`config.mk`:
```
export PLATFORM = asap7
export DESIGN_NAME = clock_divider_bank
export DESIGN_NICKNAME = d
export VERILOG_FILES = /design/src/rtl/clkdiv_pkg.sv /design/src/rtl/clkdiv_channel.sv /design/src/rtl/clock_divider_bank.sv
export SDC_FILE = /design/constraint.sdc
export NUM_CORES = 1
export LEC_CHECK = 0
export BUFFER_PORTS_ARGS = -buffer_cell BUFx2_ASAP7_75t_R
export CORE_ASPECT_RATIO = 1.4
export CORE_MARGIN = 0.5
export CORE_UTILIZATION = 65
export CORNER = TC
export CTS_CLUSTER_SIZE = 12
export DETAILED_ROUTE_END_ITERATION = 7
export PLACE_DENSITY = 0.84
export REMOVE_ABC_BUFFERS = 1
export SETUP_SLACK_MARGIN = 40.0
export SLEW_MARGIN = 25
export SYNTH_ARGS = -nofsm -noshare
export SYNTH_HDL_FRONTEND = slang
export SYNTH_SLANG_ARGS = --single-unit
```
`constraint.sdc`:
```
# times in ps, capacitances in fF
create_clock -name clock -period 3200 [get_ports clock]
set_input_delay 640 -clock clock [delete_from_list [all_inputs] [get_ports clock]]
set_output_delay 640 -clock clock [all_outputs]
set_load 3 [all_outputs]
```
`src/rtl/clkdiv_pkg.sv`:
```
// Shared types and helpers for the clock divider bank.
// Latency: none (declarations only).
// Backpressure: none (declarations only).
package clkdiv_pkg;

    // Upper bound on the number of divider channels in one bank.
    localparam int MAX_CH    = 16;

    // Internal datapath width for ratios and counters. Narrower DIV_W
    // values are zero-extended, so the unused upper bits stay constant.
    localparam int MAX_DIV_W = 32;

    typedef logic [MAX_DIV_W-1:0] div_t;

    // Complete per-channel state.
    typedef struct packed {
        div_t div;       // active divide ratio D (0 = disabled)
        div_t cnt;       // position in the period, 0..D-1
        div_t pend;      // ratio waiting for the next period boundary
        logic pend_vld;  // pend holds an accepted, not yet applied ratio
    } ch_state_t;

    // ceil(d/2): number of high cycles in one divided period.
    function automatic div_t ceil_half(input div_t d);
        return (d >> 1) + div_t'(d[0]);
    endfunction

endpackage

```
`src/rtl/clkdiv_channel.sv`:
```
// One divider channel: counter, active/pending ratio, registered clk_out/tick.
// Latency: outputs are registered one cycle after the counter state they decode.
// Backpressure: o_pend_vld is high while a ratio is pending; the parent must not write then.
module clkdiv_channel
    import clkdiv_pkg::*;
#(
    parameter int DIV_W       = 16,
    parameter int DEFAULT_DIV = 2
) (
    input  logic             clock,
    input  logic             reset,
    input  logic             i_wr,
    input  logic [DIV_W-1:0] i_div,
    input  logic             i_sync,
    output logic             o_pend_vld,
    output logic             o_clk_out,
    output logic             o_tick
);

    localparam div_t RST_DIV = div_t'(DEFAULT_DIV);

    ch_state_t r_st;
    ch_state_t w_st_nxt;
    logic      w_run;
    logic      w_bnd;
    logic      w_tick_nxt;
    logic      w_clk_nxt;
    logic      r_tick;
    logic      r_clk_out;

    // A disabled channel sits at a permanent boundary so a new ratio
    // loads on the very next edge. A sync request also counts as a boundary.
    assign w_run = (r_st.div != '0);
    assign w_bnd = i_sync || !w_run || (r_st.cnt == r_st.div - div_t'(1));

    // Output decode works on the current counter, so the registered
    // outputs trail the counter by exactly one cycle.
    assign w_tick_nxt = w_run && (r_st.cnt == '0);
    assign w_clk_nxt  = w_run && (r_st.cnt < ceil_half(r_st.div));

    // Next-state: wrap or advance the counter, swap in the pending ratio at a
    // boundary, and capture a new write. The swap uses the registered pend_vld,
    // so a write landing in a boundary cycle waits for the following boundary.
    always_comb begin
        w_st_nxt = r_st;
        if (w_bnd) begin
            w_st_nxt.cnt = '0;
            if (r_st.pend_vld) begin
                w_st_nxt.div      = r_st.pend;
                w_st_nxt.pend_vld = 1'b0;
            end
        end else begin
            w_st_nxt.cnt = r_st.cnt + div_t'(1);
        end
        // The parent only writes while pend_vld is clear, so this never
        // collides with the swap above.
        if (i_wr) begin
            w_st_nxt.pend     = div_t'(i_div);
            w_st_nxt.pend_vld = 1'b1;
        end
    end

    // Channel state register; reset discards any pending ratio.
    always_ff @(posedge clock or posedge reset) begin
        if (reset) begin
            r_st.div      <= RST_DIV;
            r_st.cnt      <= '0;
            r_st.pend     <= '0;
            r_st.pend_vld <= 1'b0;
        end else begin
            r_st <= w_st_nxt;
        end
    end

    // Registered outputs: no input reaches clk_out/tick combinationally.
    always_ff @(posedge clock or posedge reset) begin
        if (reset) begin
            r_tick    <= 1'b0;
            r_clk_out <= 1'b0;
        end else begin
            r_tick    <= w_tick_nxt;
            r_clk_out <= w_clk_nxt;
        end
    end

    assign o_pend_vld = r_st.pend_vld;
    assign o_tick     = r_tick;
    assign o_clk_out  = r_clk_out;

endmodule

```
`src/rtl/clock_divider_bank.sv`:
```
// Bank of N_CH independent clock dividers with a shared config write port; CLKDIV_SYNC_EN adds a sync restart input.
// Latency: clk_out/tick are registered, one cycle after the channel counter state.
// Backpressure: cfg_ready drops while the addressed channel already holds a pending ratio.
module clock_divider_bank
    import clkdiv_pkg::*;
#(
    parameter int  N_CH        = 4,
    parameter int  DIV_W       = 16,
    parameter int  DEFAULT_DIV = 2,
    localparam int CH_W        = (N_CH > 1) ? $clog2(N_CH) : 1
) (
    input  logic             clock,
    input  logic             reset,
`ifdef CLKDIV_SYNC_EN
    input  logic             sync,
`endif
    input  logic             cfg_valid,
    output logic             cfg_ready,
    input  logic [CH_W-1:0]  cfg_ch,
    input  logic [DIV_W-1:0] cfg_div,
    output logic [N_CH-1:0]  clk_out,
    output logic [N_CH-1:0]  tick
);

    // Reject unsupported configurations at elaboration.
    if (N_CH < 1 || N_CH > MAX_CH) begin : g_bad_n_ch
        $error("clock_divider_bank: N_CH out of range");
    end
    if (DIV_W < 1 || DIV_W > MAX_DIV_W) begin : g_bad_div_w
        $error("clock_divider_bank: DIV_W out of range");
    end

    logic [N_CH-1:0] w_pend_vld;
    logic [N_CH-1:0] w_wr;
    logic            w_sync;
    logic            w_ready;

`ifdef CLKDIV_SYNC_EN
    assign w_sync = sync;
`else
    // Without the sync feature, channels only realign through reset.
    assign w_sync = 1'b0;
`endif

    // Ready tracks the addressed channel's pending flag. An index beyond the
    // last channel matches nothing, so the write is accepted and dropped.
    always_comb begin
        w_ready = 1'b1;
        for (int i = 0; i < N_CH; i++) begin
            if ((cfg_ch == CH_W'(i)) && w_pend_vld[i]) begin
                w_ready = 1'b0;
            end
        end
    end

    assign cfg_ready = w_ready;

    for (genvar g = 0; g < N_CH; g++) begin : g_ch
        // Per-channel write strobe decoded from the accepted handshake.
        assign w_wr[g] = cfg_valid && w_ready && (cfg_ch == CH_W'(g));

        clkdiv_channel #(
            .DIV_W       (DIV_W),
            .DEFAULT_DIV (DEFAULT_DIV)
        ) u_ch (
            .clock      (clock),
            .reset      (reset),
            .i_wr       (w_wr[g]),
            .i_div      (cfg_div),
            .i_sync     (w_sync),
            .o_pend_vld (w_pend_vld[g]),
            .o_clk_out  (clk_out[g]),
            .o_tick     (tick[g])
        );
    end

endmodule

```
==> flow_summary_export.csv, run 1 <==
group,metric,value,unit
die,die_h,24.0,um
setup_path,worstSetupPathType,"input pin to output pin",
setup_path,crit_start,"cfg_ch[1]",
yosys,synth_cells,1708,
min_path,hold_path.class,"flip-flop to flip-flop",
clock_network,holdBufCountCts,0,
yosys,yosys-top-cells-area,"DFFASRHQNx1 (41%), XNOR2x2 (5.7%), NAND2x1 (5.6%)",
clock_network,root_buffer,"BUFx8",
setup_path,r2r_cells,10,
power_and_ir_drop,p_leak,0.202,uW
grt,overflow,0,
yosys,syn_area,246,um2
routing,first_pass_iters,4,
die,core_region_area,376,um2
power_and_ir_drop,p_int,238,uW
routing,viasPerCell,7.62,
clock_network,cts_resized,0,
timing,timing.hold.ws,51.4,ps
power_and_ir_drop,irDropWorstVdd,0.895,mV
die,die_w,17.4,um
die,boundaryPins,30,
layout,nets,1927,
timing,fmax,0.718,GHz
layout,drive_above_1_share,29.8,%
die,dieArea,418,um2
setup_path,worst_r2r_endpoint,"g_ch[1].u_ch.r_st[64]",
die,num_rows,85,
clock_network,path_clk_slew,13,ps
grt,grt_pass1_wl,6.90,mm
layout,antenna_cells,0,
setup_path,cp.arrival,752,ps
routing,routed_wl,4.20,mm
clock_network,cts_buffers,26,
power_and_ir_drop,p_seq_share,40.1,%
yosys,synth_area_per_cell,0.144,um2
clock_network,clock-sinks,268,
timing,fin_crit_sh,43.5,%
clock_network,cts_buffer_depth,3,
timing,max-slew-margin-rel,27.2,%
routing,num_vias,15800,
setup_path,cp_max_fo,7,
placed_design,dpl_cell_area,256,um2
placed_design,place.port_buffers,29,
timing,setup_viol,0,
grt,grtUsageTotal,12.1,%
grt,grt_pass1_vias,14500,
timing,min_period,1392,ps
timing,worst_slew_pin_slew,233,ps
yosys,synth_cell_type_count,40,
yosys,async_flop_share,100,%
run_status,outcome,"completed",
yosys,yosys.area.top_type_share,41.4,%
routing,avgRoutedWirePerCell,2.02,um
power_and_ir_drop,p_sw_share,32.9,%
yosys,yosys_warnings,1,
power_and_ir_drop,switching_power,117,uW
timing,clock_skew,9.65,ps
setup_path,worstPathRequired,2560,ps
layout,fin_area,264,um2
placed_design,place_congestion,0.576,
clock_network,cts_setup_buffers,0,
routing,drt-initial-drc-count,370,
grt,gr-usage-m2,27.2,%
timing,rsz0062_at_grt,"no",
layout,area_delta_synth_final,7.48,%
power_and_ir_drop,p_total,355,uW
power_and_ir_drop,p_per_area,1340,nW/um2
timing,slew_violations,0,
grt,grt_util_m3,27.8,%
layout,finish.utilization,70.3,%
run,maxCapViolations,0,
setup_path,r2r_start,"g_ch[1].u_ch.r_st[33]",
clock_network,h-tree-depth,1,
setup_path,r2r_slack,2551,ps
grt,grt.busiest_layer,"M3",
yosys,synth-seq-area-share,41.4,%
power_and_ir_drop,power_frac_comb,34.2,%
die,initial_core_util,65.4,%
timing,hold_viol,0,
routing,remaining_drc_errors,0,
setup_path,cp-end-kind,"output pin",
routing,antenna_left,0,
power_and_ir_drop,clkPwrFrac,25.7,%
setup_path,start_kind,"input pin",
yosys,yosys.area.top_type,"DFFASRHQNx1",
clock_network,clk_latency,95,ps
yosys,synth_flop_cell,"DFFASRHQNx1",
setup_path,critPathCapture,"cfg_ready",
yosys,synth-seq-cells,268,
clock_network,cts_tree,"built",
grt,grtUsagem4,1.48,%
timing,setup_tns,0,ps
placed_design,hpwl,2.99,mm
grt,grt_max_degree,146,
==> stage by stage <==
stage / worst slack (ps) / cells
after global placement: 1812 / 2046
final: 1808 / 2076
after global routing: 1807 / 2076
after detailed placement: 1809 / 2048
after CTS: 1808 / 2076
after floorplan: 1538 / 1839
==> synthesized netlist by cell type (2+ instances only) <==
library cell	n
AO21x1	48
AO22x1	4
OA211x2	37
AO222x2	3
AOI21x1	53
BUFx2	132
BUFx3	2
AND4x1	48
MAJx2	11
INVx1	93
OAI22x1	3
AND3x1	117
AOI22x1	2
AND2x4	2
XOR2x2	78
NAND2x1	158
DFFASRHQNx1	268
XNOR2x2	88
AO32x1	7
OR3x1	79
OR5x1	21
AO221x1	6
OR2x2	43
OA22x2	7
AND2x2	99
OR4x1	33
OA21x2	129
AND5x1	22
NOR2x1	40
OAI21x1	60
AOI211x1	6
==> layer usage <==
| layer | vias to the layer above | wire length, um | share of wire [%] |
|---|---|---|---|
| M3 | 756 | 2390 | 57 |
| M4 | 69 | 323 | 7.7 |
| M5 | 0 | 71 | 1.7 |
| M2 | 9001 | 1410 | 34 |
| M6 | 0 | 0 | 0 |
| M7 | - | 0 | 0 |
| M1 | 5987 | - | - |
==> power by group through the flow <==
stage | sequential [uW] | clock [uW] | combinational (uW)
3_5_place_dp | 143 | 0 | 121
5_1_grt | 144 | 95.2 | 127
4_1_cts | 142 | 91.9 | 121
3_3_place_gp | 143 | 0 | 118
2_1_floorplan | 139 | 0 | 112
6_report | 142 | 91.2 | 122
==> placed cells by master (no fill, tap or decap), drive strengths merged, types with 4 or more instances in the layout <==
| master | instances |
|---|---|
| DFFASRHQN | 268 |
| TIEHI | 268 |
| NAND2 | 158 |
| OA21 | 129 |
| AND3 | 117 |
| AND2 | 101 |
| INV | 93 |
| XNOR2 | 88 |
| OR3 | 80 |
| XOR2 | 78 |
| BUF | 66 |
| OAI21 | 60 |
| AOI21 | 53 |
| AND4 | 48 |
| AO21 | 48 |
| OR2 | 43 |
| NOR2 | 40 |
| OA211 | 37 |
| OR4 | 34 |
| AND5 | 22 |
| OR5 | 21 |
| MAJ | 11 |
| OA22 | 7 |
| AO32 | 7 |
| AOI211 | 6 |
| AO221 | 6 |
| AO22 | 4 |
==> cell type report <==
cell class | count | area, um2
Timing Repair Buffer | 39 | 3.22
Sequential cell | 268 | 102
Clock inverter | 1 | 0.321
Inverter | 93 | 4.11
Tie cell | 268 | 11.7
Clock buffer | 27 | 8.22
Fill cell | 1828 | 111
Multi-Input combinational cell | 1210 | 130
Tap cell | 170 | 4.96
==> cells by family after synthesis <==
| group | Yosys count | share of synthesized area, % |
|---|---|---|
| AO/OA/AOI/OAI | 367 | 16.6 |
| XOR/XNOR | 166 | 10.8 |
| adder cells (fa/ha/maj) | 11 | 0.588 |
| buffers and inverters | 229 | 5.75 |
| flip-flops | 268 | 41.4 |
| other | 1 | 0.0178 |
| AND/OR/NAND/NOR | 666 | 24.8 |
==> state kept, by name, summed over array words and instances (netlist names) <==
name / count
g_ch.u_ch.o_tick: 4
g_ch.u_ch.r_st: 256
g_ch.u_ch.o_pend_vld: 4
g_ch.u_ch.o_clk_out: 4
==> how the worst min path moves through the flow <==
stage	depth (start not counted)	slack (ps)	start	endpoint
2_1_floorplan	1	58	g_ch[3].u_ch.r_st[16]	g_ch[3].u_ch.r_st[80]
3_3_place_gp	1	59	g_ch[2].u_ch.r_st[12]	g_ch[2].u_ch.r_st[76]
3_5_place_dp	1	60	g_ch[3].u_ch.r_st[3]	g_ch[3].u_ch.r_st[67]
4_1_cts	1	52	g_ch[1].u_ch.r_st[4]	g_ch[1].u_ch.r_st[68]
5_1_grt	1	53	g_ch[1].u_ch.r_st[4]	g_ch[1].u_ch.r_st[68]
6_report	1	51	g_ch[1].u_ch.r_st[4]	g_ch[1].u_ch.r_st[68]
==> critical path: stages <==
cell     delay, ps
BUFx2           25
NAND2x1         11
OA211x2         41
NOR2x1          11
BUFx2           23
Power figures use the tool's default switching activity.
==> inputs of run 2 (changes only) <==
--- a/config.mk
+++ b/config.mk
@@ -8,11 +8,11 @@
 export BUFFER_PORTS_ARGS = -buffer_cell BUFx2_ASAP7_75t_R
 export CORE_ASPECT_RATIO = 1.4
 export CORE_MARGIN = 0.5
-export CORE_UTILIZATION = 65
+export CORE_UTILIZATION = 64
 export CORNER = TC
 export CTS_CLUSTER_SIZE = 12
 export DETAILED_ROUTE_END_ITERATION = 7
-export PLACE_DENSITY = 0.84
+export PLACE_DENSITY = 0.83
 export REMOVE_ABC_BUFFERS = 1
 export SETUP_SLACK_MARGIN = 40.0
 export SLEW_MARGIN = 25
==> constraint.sdc (replaced) <==
# times in ps, capacitances in fF
create_clock -name clock -period 1460 [get_ports clock]
set_input_delay 292 -clock clock [delete_from_list [all_inputs] [get_ports clock]]
set_output_delay 292 -clock clock [all_outputs]
set_load 3 [all_outputs]
==> run 2 against run 1 <==
Wire length grew 1.1%. Combinational power grew 120%. Via count grew 0.72%. Worst setup slack lost 1000 ps. Register-to-register slack lost 1700 ps. Clock skew grew 0.073 ps. Final area is essentially flat. Sequential cell count is the same. Clock-buffer cell count is the same. Non-clock buffer count is the same. Sequential share of layout area is essentially flat. Critical path type unchanged. Critical endpoint unchanged. Highest routed layer unchanged.
==> flow_summary_export.csv, run 2 (synthesized netlist as in run 1, its figures left out) <==
group,metric,value,unit
grt,grt_util_m3,28.0,%
routing,remaining_drc_errors,0,
clock_network,clk_latency,95,ps
min_path,min-delay-start,"g_ch[1].u_ch.r_st[9]",
timing,max-slew-margin-rel,31.5,%
routing,routed_wl,4.24,mm
power_and_ir_drop,irDropWorstVdd,1.91,mV
timing,hold_viol,0,
grt,grtUsageTotal,12.0,%
timing,min_period,695,ps
setup_path,worstPathRequired,1168,ps
die,die_w,17.6,um
setup_path,r2r_cells,10,
min_path,hold_path.class,"flip-flop to flip-flop",
grt,overflow,0,
layout,largest_reg_flops,256,
grt,grtUsagem4,1.46,%
layout,largest-register,"g_ch.u_ch.r_st",
grt,grt.busiest_layer,"M3",
layout,finish.utilization,69.8,%
power_and_ir_drop,p_per_area,2950,nW/um2
placed_design,hpwl,3.03,mm
routing,viasPerCell,7.67,
routing,first_pass_iters,4,
die,boundaryPins,30,
clock_network,cts_tree,"built",
grt,gr-usage-m2,27.0,%
setup_path,worst_r2r_endpoint,"g_ch[1].u_ch.r_st[64]",
routing,num_vias,15900,
timing,clock_skew,9.72,ps
timing,fin_crit_sh,47.6,%
grt,grt_pass1_wl,6.92,mm
timing,worst_slew_pin_slew,219,ps
clock_network,holdBufCountCts,0,
clock_network,root_buffer,"BUFx8",
timing,slew_violations,0,
routing,antenna_left,0,
routing,avgRoutedWirePerCell,2.04,um
layout,antenna_cells,0,
timing,setup_viol,0,
die,initial_core_util,65.0,%
setup_path,worstSetupPathType,"input pin to output pin",
setup_path,cp_max_fo,7,
die,die_h,24.2,um
run_status,outcome,"completed",
grt,grt_max_degree,122,
timing,rsz0062_at_grt,"no",
setup_path,r2r_start,"g_ch[1].u_ch.r_st[33]",
clock_network,clock-sinks,268,
setup_path,start_kind,"input pin",
min_path,whs_endpoint,"g_ch[1].u_ch.r_st[73]",
clock_network,cts_buffer_depth,3,
clock_network,h-tree-depth,1,
grt,grt_pass1_vias,14700,
run,maxCapViolations,0,
layout,area_delta_synth_final,7.46,%
layout,drive_above_1_share,29.8,%
clock_network,cts_resized,0,
clock_network,path_clk_slew,13,ps
min_path,whs_path_depth,1,
timing,fmax,1.44,GHz
clock_network,cts_setup_buffers,0,
timing,setup_tns,0,ps
layout,fin_area,264,um2
die,dieArea,425,um2
setup_path,r2r_slack,826,ps
die,num_rows,85,
placed_design,dpl_cell_area,255,um2
power_and_ir_drop,p_leak,0.202,uW
layout,final_cell_mix,"DFFASRHQNx1 (268), TIEHIx1 (268), NAND2x1 (158)",
clock_network,cts_buffers,26,
die,core_region_area,378,um2
placed_design,place.port_buffers,29,
setup_path,cp.arrival,403,ps
routing,drt-initial-drc-count,325,
layout,nets,1927,
setup_path,cp-end-kind,"output pin",
placed_design,place_congestion,0.582,
==> run 2: cell types whose count changed in the layout (fill, tap and decap cells not counted) <==
cell / before / now
BUFx10: 1 / 0
BUFx6f: 2 / 3
==> run 2: worst max path at each step <==
stage | start | endpoint | cells after the start
floorplan | reset | g_ch[0].u_ch.r_st[66] | 1
global placement | cfg_ch[1] | cfg_ready | 5
detailed placement | cfg_ch[1] | cfg_ready | 5
CTS | cfg_ch[1] | cfg_ready | 5
global route | cfg_ch[1] | cfg_ready | 5
finish | cfg_ch[1] | cfg_ready | 5
==> run 2: critical path, stage by stage <==
cell	delay, ps
BUFx2	24
NAND2x1	11
OA211x2	40
NOR2x1	11
BUFx2	24
==> run 2: layer usage <==
metal | part of all wire, % | wire, um
M7 | 0 | 0
M3 | 57 | 2420
M6 | 0 | 0
M2 | 34 | 1440
M5 | 1.4 | 60
M4 | 7.5 | 320
==> run 2: metrics by stage <==
| step | power [uW] | hold WS (ps) | setup slack [ps] | cells |
|---|---|---|---|---|
| final | 779 | 54.0 | 765 | 2076 |
| after global routing | 802 | 55.6 | 764 | 2076 |
| after CTS | 779 | 55.7 | 766 | 2076 |
| after detailed placement | 579 | 59.4 | 767 | 2048 |
| after global placement | 573 | 59.1 | 768 | 2046 |
| after floorplan | 549 | 58.2 | 146 | 1839 |
==> run 2: power breakdown <==
| group | internal (uW) | switching [uW] | leakage (uW) |
|---|---|---|---|
| Sequential | 238 | 74.6 | 0.0451 |
| Clock | 119 | 81.2 | 0.0131 |
| Combinational | 165 | 102 | 0.144 |
| Total | 521 | 258 | 0.202 |
==> run 2: layout make-up <==
class / count / area [um2]
Multi-Input combinational cell: 1210 / 130
Fill cell: 1915 / 114
Sequential cell: 268 / 102
Tie cell: 268 / 11.7
Clock buffer: 27 / 8.22
Tap cell: 170 / 4.96
Inverter: 93 / 4.11
Timing Repair Buffer: 39 / 3.16
Clock inverter: 1 / 0.321
